This run uses the IHP SG13G2 PDK with a modified .lib file. The gates' delay, capacitance and power values were changed, so the results differ from those of the original IHP SG13G2. The other PDK files (.lef, .gds, wire RC) are unchanged.

File: src/rtl/vga_pkg.sv
// Shared types and default timing for the VGA frame scanout path.
// Holds 640x480@60 timing constants, the pixel colour struct and the reset palette.
package vga_pkg;

  localparam int H_TOTAL      = 800;
  localparam int V_TOTAL      = 525;
  localparam int H_SYNC_START = 656;
  localparam int H_SYNC_END   = 751;
  localparam int V_SYNC_START = 490;
  localparam int V_SYNC_END   = 491;

  typedef struct packed {
    logic [7:0] r;
    logic [7:0] g;
    logic [7:0] b;
  } rgb_t;

  // Raster strobes carried down the read-latency pipeline; all active-high internally.
  typedef struct packed {
    logic active;
    logic hsync;
    logic vsync;
    logic in_fb;
    logic frame_start;
  } strobe_t;

  localparam rgb_t DEFAULT_PALETTE [16] = '{
    24'h000000, 24'h0000AA, 24'h00AA00, 24'h00AAAA,
    24'hAA0000, 24'hAA00AA, 24'hAA5500, 24'hAAAAAA,
    24'h555555, 24'h5555FF, 24'h55FF55, 24'h55FFFF,
    24'hFF5555, 24'hFF55FF, 24'hFFFF55, 24'hFFFFFF
  };

endpackage

File: src/rtl/vga_timing_counter.sv
// Horizontal/vertical raster counters advanced on the pixel enable,
// plus the raw timing strobes decoded from the current counter values.
module vga_timing_counter
  import vga_pkg::*;
#(
  parameter int FB_COLS   = 635,
  parameter int H_VISIBLE = 640,
  parameter int H_FRONT   = 16,
  parameter int H_SYNC    = 96,
  parameter int H_BACK    = 48,
  parameter int V_VISIBLE = 480,
  parameter int V_FRONT   = 10,
  parameter int V_SYNC    = 2,
  parameter int V_BACK    = 33
) (
  input  logic       clk,
  input  logic       rst,
  input  logic       pix_en,
  output logic [9:0] h_cnt,
  output logic [9:0] v_cnt,
  output strobe_t    raw
);

  localparam int H_LEN = H_VISIBLE + H_FRONT + H_SYNC + H_BACK;
  localparam int V_LEN = V_VISIBLE + V_FRONT + V_SYNC + V_BACK;
  localparam int HS_LO = H_VISIBLE + H_FRONT;
  localparam int HS_HI = HS_LO + H_SYNC;
  localparam int VS_LO = V_VISIBLE + V_FRONT;
  localparam int VS_HI = VS_LO + V_SYNC;

  always_ff @(posedge clk) begin
    if (rst) begin
      h_cnt <= '0;
      v_cnt <= '0;
    end else if (pix_en) begin
      if (h_cnt == 10'(H_LEN - 1)) begin
        h_cnt <= '0;
        v_cnt <= (v_cnt == 10'(V_LEN - 1)) ? '0 : v_cnt + 10'd1;
      end else begin
        h_cnt <= h_cnt + 10'd1;
      end
    end
  end

  // Sync windows are half-open [LO, HI) so H_SYNC/V_SYNC give the pulse width directly.
  always_comb begin
    raw             = '0;
    raw.active      = (h_cnt < 10'(H_VISIBLE)) && (v_cnt < 10'(V_VISIBLE));
    raw.hsync       = (h_cnt >= 10'(HS_LO)) && (h_cnt < 10'(HS_HI));
    raw.vsync       = (v_cnt >= 10'(VS_LO)) && (v_cnt < 10'(VS_HI));
    raw.in_fb       = (h_cnt < 10'(FB_COLS));
    raw.frame_start = (h_cnt == '0) && (v_cnt == '0);
  end

endmodule

File: src/rtl/vga_frame_scanout.sv
// Frame buffer read side: raster timing, FB addressing, latency alignment and VGA pin registers.
// Define VGA_PALETTE_EN to map pixel indices through a writable 16x24-bit palette instead of greyscale.
module vga_frame_scanout
  import vga_pkg::*;
#(
  parameter int DATA_SIZE  = 4,
  parameter int FB_COLS    = 635,
  parameter int FB_ROWS    = 480,
  parameter int RD_LATENCY = 1,
  parameter int H_VISIBLE  = 640,
  parameter int H_FRONT    = 16,
  parameter int H_SYNC     = 96,
  parameter int H_BACK     = 48,
  parameter int V_VISIBLE  = 480,
  parameter int V_FRONT    = 10,
  parameter int V_SYNC     = 2,
  parameter int V_BACK     = 33
) (
  input  logic                 clk,
  input  logic                 rst,
  input  logic                 pix_en,
  output logic [8:0]           row,
  output logic [9:0]           column,
  input  logic [DATA_SIZE-1:0] fb_data,
`ifdef VGA_PALETTE_EN
  input  logic                 pal_we,
  input  logic [3:0]           pal_addr,
  input  logic [23:0]          pal_data,
`endif
  output logic                 hsync,
  output logic                 vsync,
  output logic                 blank_n,
  output logic [7:0]           vga_r,
  output logic [7:0]           vga_g,
  output logic [7:0]           vga_b,
  output logic                 frame_start
);

  logic [9:0] h_cnt;
  logic [9:0] v_cnt;
  strobe_t    raw;
  strobe_t    aligned;
  rgb_t       colour;
  rgb_t       rgb_q;

  vga_timing_counter #(
    .FB_COLS   (FB_COLS),
    .H_VISIBLE (H_VISIBLE),
    .H_FRONT   (H_FRONT),
    .H_SYNC    (H_SYNC),
    .H_BACK    (H_BACK),
    .V_VISIBLE (V_VISIBLE),
    .V_FRONT   (V_FRONT),
    .V_SYNC    (V_SYNC),
    .V_BACK    (V_BACK)
  ) u_timing (
    .clk    (clk),
    .rst    (rst),
    .pix_en (pix_en),
    .h_cnt  (h_cnt),
    .v_cnt  (v_cnt),
    .raw    (raw)
  );

  assign column = (h_cnt < 10'(FB_COLS)) ? h_cnt : '0;
  assign row    = (v_cnt < 10'(FB_ROWS)) ? v_cnt[8:0] : '0;

  // Delay the strobes by the frame buffer read latency so they line up with fb_data.
  generate
    if (RD_LATENCY == 0) begin : g_no_pipe
      assign aligned = raw;
    end else begin : g_pipe
      strobe_t stage [RD_LATENCY];
      always_ff @(posedge clk) begin
        if (rst) begin
          for (int i = 0; i < RD_LATENCY; i++) stage[i] <= '0;
        end else if (pix_en) begin
          stage[0] <= raw;
          for (int i = 1; i < RD_LATENCY; i++) stage[i] <= stage[i-1];
        end
      end
      assign aligned = stage[RD_LATENCY-1];
    end
  endgenerate

`ifdef VGA_PALETTE_EN
  rgb_t palette [16];

  // Palette writes use the system clock directly so the CPU side need not know about pix_en.
  always_ff @(posedge clk) begin
    if (rst) begin
      for (int i = 0; i < 16; i++) palette[i] <= DEFAULT_PALETTE[i];
    end else if (pal_we) begin
      palette[pal_addr] <= pal_data;
    end
  end

  assign colour = palette[fb_data[3:0]];
`else
  // Replicate the index MSB-first across 8 bits so full-scale index gives full-scale grey.
  always_comb begin
    colour = '0;
    for (int i = 0; i < 8; i++) begin
      colour.r[7-i] = fb_data[DATA_SIZE-1-(i % DATA_SIZE)];
    end
    colour.g = colour.r;
    colour.b = colour.r;
  end
`endif

  // frame_start drops on the very next clk so it is a single-cycle pulse even when pix_en is sparse.
  always_ff @(posedge clk) begin
    if (rst) begin
      hsync       <= 1'b1;
      vsync       <= 1'b1;
      blank_n     <= 1'b0;
      rgb_q       <= '0;
      frame_start <= 1'b0;
    end else begin
      frame_start <= 1'b0;
      if (pix_en) begin
        hsync       <= ~aligned.hsync;
        vsync       <= ~aligned.vsync;
        blank_n     <= aligned.active;
        rgb_q       <= (aligned.active && aligned.in_fb) ? colour : '0;
        frame_start <= aligned.frame_start;
      end
    end
  end

  assign vga_r = rgb_q.r;
  assign vga_g = rgb_q.g;
  assign vga_b = rgb_q.b;

endmodule

File: config.mk
export PLATFORM = ihp-sg13g2
export DESIGN_NAME = vga_frame_scanout
export DESIGN_NICKNAME = d
export VERILOG_FILES = /design/src/rtl/vga_pkg.sv /design/src/rtl/vga_timing_counter.sv /design/src/rtl/vga_frame_scanout.sv
export SDC_FILE = /design/constraint.sdc
export NUM_CORES = 1
export LEC_CHECK = 0
export ABC_AREA = 1
export BUFFER_PORTS_ARGS = -buffer_cell sg13g2_buf_2
export CAP_MARGIN = 15
export CORE_UTILIZATION = 54
export DETAILED_ROUTE_END_ITERATION = 10
export GPL_ROUTABILITY_DRIVEN = 0
export LIB_FILES = /design/modified/sg13g2_stdcell_typ_1p20V_25C.lib
export PLACE_DENSITY = 0.82
export RECOVER_POWER = 25
export SYNTH_ARGS = -nofsm -noshare
export SYNTH_HDL_FRONTEND = slang
export SYNTH_SLANG_ARGS = --single-unit
File: constraint.sdc
create_clock -name clk -period 1 [get_ports clk]
set_clock_uncertainty 0.05 [all_clocks]
set_input_delay 0.1 -clock clk [delete_from_list [all_inputs] [get_ports clk]]
set_output_delay 0.1 -clock clk [all_outputs]
set_load 0.01 [all_outputs]
File: ihp-sg13g2_excerpts/config.mk
# From ihp-sg13g2/config.mk (excerpt)
# The design's config.mk overrides what is set with ?=.
export DONT_USE_CELLS += \
sg13g2_lgcp_1 \
sg13g2_sighold \
sg13g2_slgcp_1 \
sg13g2_dfrbp_2
export IO_PLACER_V ?= Metal2
export IO_PLACER_H ?= Metal3
export MIN_ROUTING_LAYER    ?= Metal2
export MAX_ROUTING_LAYER    ?= Metal5
File: ihp-sg13g2_excerpts/tech.lef
# From ihp-sg13g2/lef/sg13g2_tech.lef (excerpt)
LAYER Metal1
  TYPE ROUTING ;
  DIRECTION HORIZONTAL ;
  PITCH 0.42 ;
  WIDTH 0.16 ;
END Metal1
LAYER Metal2
  TYPE ROUTING ;
  DIRECTION VERTICAL ;
  PITCH 0.48 ;
  WIDTH 0.20 ;
END Metal2
LAYER Metal3
  TYPE ROUTING ;
  DIRECTION HORIZONTAL ;
  PITCH 0.42 ;
  WIDTH 0.20 ;
END Metal3
LAYER Metal4
  TYPE ROUTING ;
  DIRECTION VERTICAL ;
  PITCH 0.48 ;
  WIDTH 0.20 ;
END Metal4
LAYER Metal5
  TYPE ROUTING ;
  DIRECTION HORIZONTAL ;
  PITCH 0.42 ;
  WIDTH 0.20 ;
END Metal5
# From ihp-sg13g2/lef/sg13g2_stdcell.lef (excerpt)
SITE CoreSite
  CLASS CORE ;
  SIZE 0.48 BY 3.78 ;
END CoreSite
File: ihp-sg13g2_excerpts/setRC.tcl
# From ihp-sg13g2/setRC.tcl (excerpt)
# Resistance in kohm and capacitance in pF, per um of wire. Final timing uses extracted values instead.
set_layer_rc -layer Metal2 -resistance 2.53519E-03 -capacitance 1.69121E-04
set_layer_rc -layer Metal3 -resistance 1.54329E-03 -capacitance 1.82832E-04
set_layer_rc -layer Metal4 -resistance 6.31424E-04 -capacitance 1.66454E-04
set_layer_rc -layer Metal5 -resistance 6.84051E-04 -capacitance 8.57431E-05
set_wire_rc -signal -resistance 2.07259E-03 -capacitance 1.73072E-04
set_wire_rc -clock -resistance 2.48603E-03 -capacitance 1.44812E-04
File: ihp-sg13g2_excerpts/modified/cells.lib
/* modified .lib (not the original values) */
/* An excerpt, not the whole library; the values are the modified ones that the flow read. It holds,
   for a selection of cell families, the type with the most instances after synthesis. Some cells of
   the worst setup path after synthesis are included. Some of that path's arcs have their delay
   table, with only the index points near the path's slews and loads. The other tables are samples,
   cut to their first index points. Everything else is left out. */
/* /design/modified/sg13g2_stdcell_typ_1p20V_25C.lib (modified) */
library (sg13g2_stdcell_typ_1p20V_25C) {
  delay_model : table_lookup;
  capacitive_load_unit (1,pf);
  leakage_power_unit : "1pW";
  time_unit : "1ns";
  voltage_unit : "1V";
  nom_voltage : 1.2;
  power_lut_template (POWER_7x7ds1) {
    variable_1 : input_transition_time;
    variable_2 : total_output_net_capacitance;
  }
  lu_table_template (TIMING_DELAY_7x7ds1) {
    variable_1 : input_net_transition;
    variable_2 : total_output_net_capacitance;
  }
  power_lut_template (passive_POWER_7x1ds1) {
    variable_1 : input_transition_time;
  }
  cell (sg13g2_a21oi_1) {
    area : 9.072;
    cell_leakage_power : 119.056;
    pin (Y) {
      direction : "output";
      function : "!((A1*A2)+B1)";
      timing () {
        related_pin : "A1";
        timing_sense : negative_unate;
        timing_type : combinational;
        cell_fall (TIMING_DELAY_7x7ds1) {
          index_1 ("0.0186, 0.0966");
          index_2 ("0.001, 0.0234");
          values ( \
            "0.0205333, 0.069824", \
            "0.035689, 0.0916692" \
          );
        }
      }
    }
    pin (A1) {
      direction : "input";
      capacitance : 0.00310434;
    }
    pin (A2) {
      direction : "input";
      capacitance : 0.00314097;
    }
    pin (B1) {
      direction : "input";
      capacitance : 0.00296464;
    }
  }
  cell (sg13g2_and2_1) {
    area : 9.072;
    cell_leakage_power : 163.756;
    pin (X) {
      direction : "output";
      function : "(A*B)";
      timing () {
        related_pin : "A";
        timing_sense : positive_unate;
        timing_type : combinational;
        cell_rise (TIMING_DELAY_7x7ds1) {
          index_1 ("0.0186, 0.0966");
          index_2 ("0.001, 0.0234, 0.039");
          values ( \
            "0.0344747, 0.0702426, 0.0929682", \
            "0.0512133, 0.0874874, 0.110173" \
          );
        }
      }
    }
    pin (A) {
      direction : "input";
      capacitance : 0.00233916;
    }
    pin (B) {
      direction : "input";
      capacitance : 0.00233323;
    }
  }
  cell (sg13g2_buf_1) {
    area : 7.2576;
    cell_leakage_power : 121.349;
    pin (X) {
      direction : "output";
      function : "A";
      timing () {
        related_pin : "A";
        timing_sense : positive_unate;
        timing_type : combinational;
        cell_rise (TIMING_DELAY_7x7ds1) {
          index_1 ("0.0186, 0.0966");
          index_2 ("0.001, 0.0234, 0.039");
          values ( \
            "0.0288265, 0.0668827, 0.0921568", \
            "0.0481251, 0.0865522, 0.111867" \
          );
        }
      }
    }
    pin (A) {
      direction : "input";
      capacitance : 0.00205968;
    }
  }
  cell (sg13g2_dfrbpq_1) {
    area : 48.9888;
    cell_leakage_power : 724.933;
    pin (Q) {
      direction : "output";
      function : "IQ";
      timing () {
        related_pin : "CLK";
        timing_sense : non_unate;
        timing_type : rising_edge;
        cell_rise (TIMING_DELAY_7x7ds1) {
          index_1 ("0.0186, 0.0966, 0.174");
          index_2 ("0.001, 0.0234");
          values ( \
            "0.143807, 0.203832", \
            "0.178372, 0.238926", \
            "0.201988, 0.26243" \
          );
        }
      }
    }
    pin (CLK) {
      direction : "input";
      capacitance : 0.00285277;
      internal_power () {
        rise_power (passive_POWER_7x1ds1) {
          index_1 ("0.0186, 0.0966, 0.174");
          values ( \
            "0.0102735, 0.00991427, 0.00993882" \
          );
        }
      }
    }
    pin (D) {
      direction : "input";
      capacitance : 0.00146221;
    }
    pin (RESET_B) {
      direction : "input";
      capacitance : 0.00523926;
    }
    ff (IQ,IQN) {
      clear : "RESET_B'";
      clocked_on : "CLK";
      next_state : "D";
    }
  }
  cell (sg13g2_inv_1) {
    area : 5.4432;
    cell_leakage_power : 62.3732;
    pin (Y) {
      direction : "output";
      function : "!(A)";
      timing () {
        related_pin : "A";
        timing_sense : negative_unate;
        timing_type : combinational;
        cell_rise (TIMING_DELAY_7x7ds1) {
          index_1 ("0.0186, 0.0966, 0.174");
          index_2 ("0.001, 0.0234, 0.039");
          values ( \
            "0.0131614, 0.054334, 0.0820077", \
            "0.0254934, 0.0815226, 0.110299", \
            "0.031654, 0.103059, 0.135192" \
          );
        }
      }
      internal_power () {
        related_pin : "A";
        rise_power (POWER_7x7ds1) {
          index_1 ("0.0186, 0.0966, 0.174");
          index_2 ("0.001, 0.0234");
          values ( \
            "0.00233829, 0.0030069", \
            "0.0023376, 0.00263471", \
            "0.00262016, 0.00254893" \
          );
        }
      }
    }
    pin (A) {
      direction : "input";
      capacitance : 0.00329757;
    }
  }
  cell (sg13g2_nand2_1) {
    area : 7.2576;
    cell_leakage_power : 84.4954;
    pin (Y) {
      direction : "output";
      function : "!(A*B)";
      timing () {
        related_pin : "A";
        timing_sense : negative_unate;
        timing_type : combinational;
        cell_rise (TIMING_DELAY_7x7ds1) {
          index_1 ("0.0186, 0.0966");
          index_2 ("0.001, 0.0234");
          values ( \
            "0.0140852, 0.0538534", \
            "0.0270975, 0.0802981" \
          );
        }
      }
      internal_power () {
        related_pin : "B";
        rise_power (POWER_7x7ds1) {
          index_1 ("0.0186, 0.0966, 0.174");
          index_2 ("0.001, 0.0234, 0.039");
          values ( \
            "0.00189897, 0.0020426, 0.00201857", \
            "0.00175046, 0.00191008, 0.00191514", \
            "0.00186371, 0.00185004, 0.00188617" \
          );
        }
      }
    }
    pin (A) {
      direction : "input";
      capacitance : 0.00314566;
    }
    pin (B) {
      direction : "input";
      capacitance : 0.00324615;
    }
  }
  cell (sg13g2_nand3_1) {
    area : 9.072;
    pin (Y) {
      direction : "output";
      function : "!(A*B*C)";
      timing () {
        related_pin : "A";
        timing_sense : negative_unate;
        timing_type : combinational;
        cell_fall (TIMING_DELAY_7x7ds1) {
          index_1 ("0.0966, 0.174");
          index_2 ("0.001, 0.0234");
          values ( \
            "0.0430408, 0.13459", \
            "0.0530926, 0.156444" \
          );
        }
      }
      timing () {
        related_pin : "C";
        timing_sense : negative_unate;
        timing_type : combinational;
        cell_fall (TIMING_DELAY_7x7ds1) {
          index_1 ("0.0186, 0.0966, 0.174");
          index_2 ("0.001, 0.0234, 0.039");
          values ( \
            "0.0354337, 0.119358, 0.176975", \
            "0.0513936, 0.138733, 0.196658", \
            "0.0619312, 0.155113, 0.213802" \
          );
        }
      }
    }
    pin (A) {
      direction : "input";
      capacitance : 0.00313895;
    }
    pin (B) {
      direction : "input";
      capacitance : 0.00328034;
    }
    pin (C) {
      direction : "input";
      capacitance : 0.0032473;
    }
  }
  cell (sg13g2_nor2_1) {
    area : 7.2576;
    cell_leakage_power : 150.092;
    pin (Y) {
      direction : "output";
      function : "!(A+B)";
    }
    pin (A) {
      direction : "input";
      capacitance : 0.0040441;
    }
    pin (B) {
      direction : "input";
      capacitance : 0.00388235;
    }
  }
  cell (sg13g2_nor2_2) {
    area : 10.8864;
    pin (Y) {
      direction : "output";
      function : "!(A+B)";
      timing () {
        related_pin : "A";
        timing_sense : negative_unate;
        timing_type : combinational;
        cell_rise (TIMING_DELAY_7x7ds1) {
          index_1 ("0.0186, 0.0966, 0.174, 0.3294");
          index_2 ("0.0234, 0.039, 0.0648");
          values ( \
            "0.0743421, 0.106092, 0.158369", \
            "0.0958286, 0.128136, 0.180708", \
            "0.112511, 0.146702, 0.200322", \
            "0.138938, 0.178264, 0.236613" \
          );
        }
      }
    }
    pin (A) {
      direction : "input";
      capacitance : 0.00771842;
    }
    pin (B) {
      direction : "input";
      capacitance : 0.00745375;
    }
  }
  cell (sg13g2_o21ai_1) {
    area : 9.072;
    cell_leakage_power : 170.964;
    pin (Y) {
      direction : "output";
      function : "!((A1+A2)*B1)";
      timing () {
        related_pin : "A1";
        timing_sense : negative_unate;
        timing_type : combinational;
        cell_rise (TIMING_DELAY_7x7ds1) {
          index_1 ("0.0186, 0.0966");
          index_2 ("0.001, 0.0234");
          values ( \
            "0.0461206, 0.154303", \
            "0.0657903, 0.176662" \
          );
        }
      }
    }
    pin (A1) {
      direction : "input";
      capacitance : 0.00424815;
    }
    pin (A2) {
      direction : "input";
      capacitance : 0.00420916;
    }
    pin (B1) {
      direction : "input";
      capacitance : 0.00404413;
    }
  }
  cell (sg13g2_tiehi) {
    area : 7.2576;
    cell_leakage_power : 107.422;
    pin (L_HI) {
      direction : "output";
      function : "1";
    }
  }
  cell (sg13g2_xnor2_1) {
    area : 14.5152;
    cell_leakage_power : 247.354;
    pin (Y) {
      direction : "output";
      function : "!(A^B)";
      timing () {
        related_pin : "A";
        timing_sense : non_unate;
        timing_type : combinational;
        cell_rise (TIMING_DELAY_7x7ds1) {
          index_1 ("0.0186, 0.0966, 0.174");
          index_2 ("0.001, 0.0234");
          values ( \
            "0.0391652, 0.134219", \
            "0.0589952, 0.15738", \
            "0.071314, 0.177384" \
          );
        }
      }
    }
    pin (A) {
      direction : "input";
      capacitance : 0.00500339;
    }
    pin (B) {
      direction : "input";
      capacitance : 0.0045286;
    }
  }
}
# results with the modified .lib
Word level (Yosys, flattened, before mapping). Memory sizes are Yosys's and may differ from the RTL's. Index checks and enable logic that the tools add are counted.

Input port bits: 7. Bits in writable memories: 5. Logic and storage cells: 46. Output and inout bits: 47. Memories: 1. Bits in registers: 48.

Magnitude comparators: 7. Bitwise gates (word level): 3. Reduce and logical (&&, ||, !) cells: 10. Add/subtract/negate cells: 2. Equality and inequality tests: 2. Muxes and demuxes: 12.

Memories: g_pipe.stage (depth 1, bits a word 5, rd ports 1, clocked after memory_dff 0, write ports 1, RTL line vga_frame_scanout.sv:73) `strobe_t stage [RD_LATENCY];`.

Operators with widths (number): < comparator 10 bit (second input constant) (3); two-way mux 10 bit (3); two-way mux 24 bit (1); adder 10 x 1 -> 10 bit (second input constant) (2); equality test 10 bit (second input constant) (2); logical NOT 10 bit (2); < comparator 10 x 9 -> 1 bit (second input constant) (2); >= comparator 10 bit (second input constant) (1); >= comparator 10 x 9 -> 1 bit (second input constant) (1); two-way mux 9 bit (1); two-way mux 1 bit (6); logical AND 1 bit (5); two-way mux 5 bit (1); OR reduction 5 bit (1); NOT 1 bit (3); AND reduction 2 bit (1); OR reduction 2 bit (1).

Depth between registers and ports, before layout.
Depth in word-level cells: 5. Mapped depth: 7. Depth with buffers taken out: 7.

Hierarchy. Synthesis repeated with hierarchy kept, for this count alone.

Cell total of the unflattened synthesis: 283. Area, all modules: 3599.7 um2.

Modules (own cells, without submodules): vga_timing_counter (seq. area each 979.8 um2, instances 1, cells each 166, area an instance 2168.2 um2); vga_frame_scanout (seq. area each 636.9 um2, instances 1, cells each 117, area an instance 1431.5 um2).

Worst setup path after synthesis. OpenSTA, ideal clock, no wires.

Path kind: register -> register. From: reg u_timing.h_cnt[8]. To: reg u_timing.v_cnt[9]. Data arrival time: 0.581 ns. Path buffers: 0. Setup time: 0.107 ns. Setup slack: 0.262 ns. Period minus slack after synthesis: 0.738 ns. Required time: 0.843 ns. Cell stages (with the launch flop): 7. Path through: dfrbpq_1 -> and2_1 -> nand3_1 -> nor2_2 -> nand3_1 -> nand2_1 -> a21oi_1.

Cells in the longest elaborated chain, start to end: 2.

Ends and longest elaborated chain: start: declaration (RTL line vga_timing_counter.sv:19) `output logic [9:0] h_cnt,`; start signal: assignment (RTL line vga_timing_counter.sv:40) `h_cnt <= h_cnt + 10'd1;`; equality test 10 bit (RTL line vga_timing_counter.sv:36) `if (h_cnt == 10'(H_LEN - 1)) begin`; AND reduction 2 bit (no line); end signal: assignment (RTL line vga_timing_counter.sv:38) `v_cnt <= (v_cnt == 10'(V_LEN - 1)) ? '0 : v_cnt + 10'd1;`; end: declaration (RTL line vga_timing_counter.sv:20) `output logic [9:0] v_cnt,`.

No other way between the ends. A chain may end at the register's enable or synchronous reset.

Worst setup path after layout.
From: reg u_timing.h_cnt[5]. To: out column[4].

Cells in the longest elaborated chain, start to end: 2.

Ends and longest elaborated chain: < comparator 10 bit (RTL line vga_frame_scanout.sv:65) `assign column = (h_cnt < 10'(FB_COLS)) ? h_cnt : '0;`; two-way mux 10 bit (RTL line vga_frame_scanout.sv:65); end: declaration (RTL line vga_frame_scanout.sv:23) `output logic [9:0] column,`.

No other way between the ends.

Use of the excerpt's cells after synthesis.
Instances and area: inv_1 (number 41, total area 223.2 um2); nand2_1 (number 37, total area 268.5 um2); dfrbpq_1 (number 33, total area 1616.6 um2); nor2_1 (number 27, total area 196.0 um2); buf_1 (number 20, total area 145.2 um2); a21oi_1 (number 18, total area 163.3 um2); o21ai_1 (number 16, total area 145.2 um2); nand3_1 (number 14, total area 127.0 um2); and2_1 (number 6, total area 54.4 um2); nor2_2 (number 4, total area 43.5 um2); xnor2_1 (number 2, total area 29.0 um2); tiehi (number 1, total area 7.3 um2); other types (13) (number 33, total area 371.9 um2); total (number 252, total area 3391.0 um2).

Cell delays on the worst setup path before layout. OpenSTA, ideal clock, no wires.

Path kind: register -> register. Launch clock arrival: 0.0000 ns.

Arcs: dfrbpq_1 (timing arc CLK->Q, edges rise->rise, input transition 0.0000 ns, fanout 6, load capacitance 0.0205 pF, cell delay 0.1877 ns); and2_1 (timing arc A->X, edges rise->rise, input transition 0.0847 ns, fanout 2, load capacitance 0.0074 pF, cell delay 0.0590 ns); nand3_1 (timing arc C->Y, edges rise->fall, input transition 0.0235 ns, fanout 3, load capacitance 0.0182 pF, cell delay 0.1010 ns); nor2_2 (timing arc A->Y, edges fall->rise, input transition 0.1059 ns, fanout 10, load capacitance 0.0339 pF, cell delay 0.1197 ns); nand3_1 (timing arc A->Y, edges rise->fall, input transition 0.1174 ns, fanout 2, load capacitance 0.0062 pF, cell delay 0.0677 ns); nand2_1 (timing arc A->Y, edges fall->rise, input transition 0.0559 ns, fanout 1, load capacitance 0.0031 pF, cell delay 0.0246 ns); a21oi_1 (timing arc A1->Y, edges rise->fall, input transition 0.0189 ns, fanout 1, load capacitance 0.0015 pF, cell delay 0.0216 ns).

Data arrival time: 0.5814 ns. Required time: 0.8430 ns. Setup slack: 0.2616 ns.

# results with the modified .lib
==> metrics <==
Die Width=114 um; Top Ports=54; pre-CTS WS=~0.17 ns; critical path endpoint category=output pin; Int Power=~2.2 mW; clock sink count=33; pwr dens=630 nW/um2; setup slack after layout=0.0825 ns; Critical Path Fanout Max=5; DRT Metal2 WL=3470 um; vias in the first global route=1713; top post-synthesis cells by area=dfrbpq_1 (48%), nand2_1 (7.9%), inv_1 (6.6%), nor2_1 (5.8%), a21oi_1 (4.8%); Mapped Area=3390 um2; ANT nets after route=0; Metal4 Wirelength=254 um; switching share of total power=between 10% and 20%; TritonCTS buffer count=9; Layout Nets=339; Sequential Power Share=65.2%; NetSw=0.411 mW; Die ar.=13100 um2; setup_tns=0 ns; mux contribution to synthesized area=0%; WL final=6570 um; compound-cell area share of the yosys netlist=just over 10%; flip-flop and latch count after synthesis=33; Post-Synthesis Mean Instance Area=13.5 um2; fin cells=337; reg2reg start=u_timing.h_cnt[8]; Max Slew Vio Count=0; DRC=0; synthesis-to-finish area growth=21.0%; Synth area leader=dfrbpq_1; GRT Util Overall=7.23%; post-synthesis xor/xnor area fraction=0.856%; grt total ovfl=0; post-synth top area share=47.7%; simple-gate share of the synthesized area=28.1%; Final Hold Fails=0; Post CTS Setup Buffer Count=0; Final Total Pwr=approximately 2.6 mW; Clock Latency Late Sink=0.12 ns; RSZ-0062 raised after global routing=no; Hold Path Origin=fb_data[0]; hold depth=3; sequential area share after synthesis=47.7%; first-pass GRT wire length=between 10000 and 15000 um; largest net degree at the start of global routing=9; port bufs=53; setup violators final=0; startpoint types=flip-flop; commonest non-fill, non-tap cell in the layout=inv_1; Die Y=114 um; WL Metal3=2850 um; f_max=1090 MHz; Yosys warnings=1; R2R depth=7; number of antenna violations at the first check in global routing=0; Setup Crit Path Kind=flip-flop to output pin; MaxCap Viol Count=0; Core Area=between 5000 and 6000 um2; Iter 0 DRT Violations=175; H-tree levels=3; post-synthesis cell count=252; Vias=1762; number of instances in the placed design=between 300 and 400; Crit path arrival time=~0.77 ns; DRT Pass-1 Iters=4; # diodes=0; Max clock buf depth=2; num rows=20; clock-pin slew on the worst setup and hold paths=around 0.020 ns; Clk network pwr share=30.6%; Slew HR=between 90 and 100%; Initial Utilization=57.0%; Lkg Pwr=219 nW; clk root buf=buf_4; synth unique cells=25; post-DP HPWL=between 5000 and 6000 um; pins over their fanout limit=0; post-DR wirelength/cell=between 15 and 20 um; Hold Path Class=primary input to flip-flop; commonest cells after routing, fill and taps aside=inv_1 (47), buf_2 (38), nand2_1 (36), dfrbpq_1 (33), tiehi (33); share of cells above drive strength 1=16.3%; period utilization=a little over 90%; worst-margin pin slew=between 0.15 and 0.2 ns; TritonCTS clock tree=built; Max VDD drop=5.43 mV; Worst Path Required=0.85 ns; status=complete, no violations; CP startpoint=u_timing.h_cnt[5]; vias per cell=5.23; Comb power frac=4.2%; final worst path period need=0.917 ns; largest family of logic cells by synthesized area=simple AND/OR/NAND/NOR gates; TAP cells=0
==> area by class of cell <==
type / count / area [um2]
clock inverters: 7 / 38.1
multi-input cells: 152 / 1330
repair buffers: 61 / 512
tie cells: 33 / 240
inverters: 42 / 232
clock buffers: 9 / 131
fillers: 310 / 1850
flip-flops and latches: 33 / 1620
==> metrics by stage <==
stage	util, %	instance area (um2)	hold slack, ns
finish	68.9	4100	0.0436
global route	68.9	4100	0.0378
CTS	69.2	4120	0.0366
detailed placement	66.4	3950	0.165
global placement	66.4	3950	0.160
floorplan	-	3620	0.106
==> sequential cells by signal (all words and copies together) (netlist names) <==
name and cells:
g_pipe.stage 5, vga_r 4, hsync 1, blank_n 1, u_timing.h_cnt 10, u_timing.v_cnt 10, frame_start 1, vsync 1
==> power by group through the flow <==
stage	registers, mW	logic (mW)	clock network, mW
5_1_grt	1.69	0.122	0.865
2_1_floorplan	1.70	0.0684	0
3_5_place_dp	1.70	0.109	0
6_report	1.69	0.108	0.792
4_1_cts	1.69	0.110	0.808
3_3_place_gp	1.70	0.108	0
==> cell usage after synthesis <==
cell and n:
inv_1 41, nand2_1 37, dfrbpq_1 33, nor2_1 27, buf_1 20, a21oi_1 18, o21ai_1 16, nand3_1 14
nand4_1 8, and2_1 6, nor3_1 6, nor2_2 4, nor4_1 4, a22oi_1 2, buf_2 2, buf_8 2
nand2b_1 2, nor2b_1 2, xnor2_1 2, a221oi_1 1, and3_1 1, inv_2 1, nand3b_1 1, nor3_2 1
tiehi 1
==> cells by family after synthesis <==
group	after synthesis
AO/OA/AOI/OAI	37
other	1
buffers and inverters	66
flip-flops	33
XOR/XNOR	2
AND/OR/NAND/NOR	113
==> timing repair <==
action | CTS | global route
setup endpoints to repair | 0 | 12
gates resized for setup | 0 | 3
hold buffers | 0 | 0
==> routing by layer <==
metal	vias to the layer above	part of all wire, %	GRT usage, %
Metal5	-	0	0
Metal2	764	53	18.7
Metal3	47	43	11.1
Metal4	0	3.9	0
Metal1	951	-	-
==> final timing paths <==
kind	slack, ns	endpoint
max	0.08	column[4]
min reg2reg	0.18	frame_start
max reg2reg	0.14	u_timing.v_cnt[9]
min	0.04	vga_r[4]
==> worst max-delay path, stage by stage (launching register included) <==
cell,delay [ns]
dfrbpq_1,0.20
and2_1,0.08
nand2_1,0.04
inv_1,0.02
nand4_1,0.09
nand2_2,0.06
buf_1,0.08
nor2_1,0.03
buf_2,0.04
(Power assumes the default switching activity.)
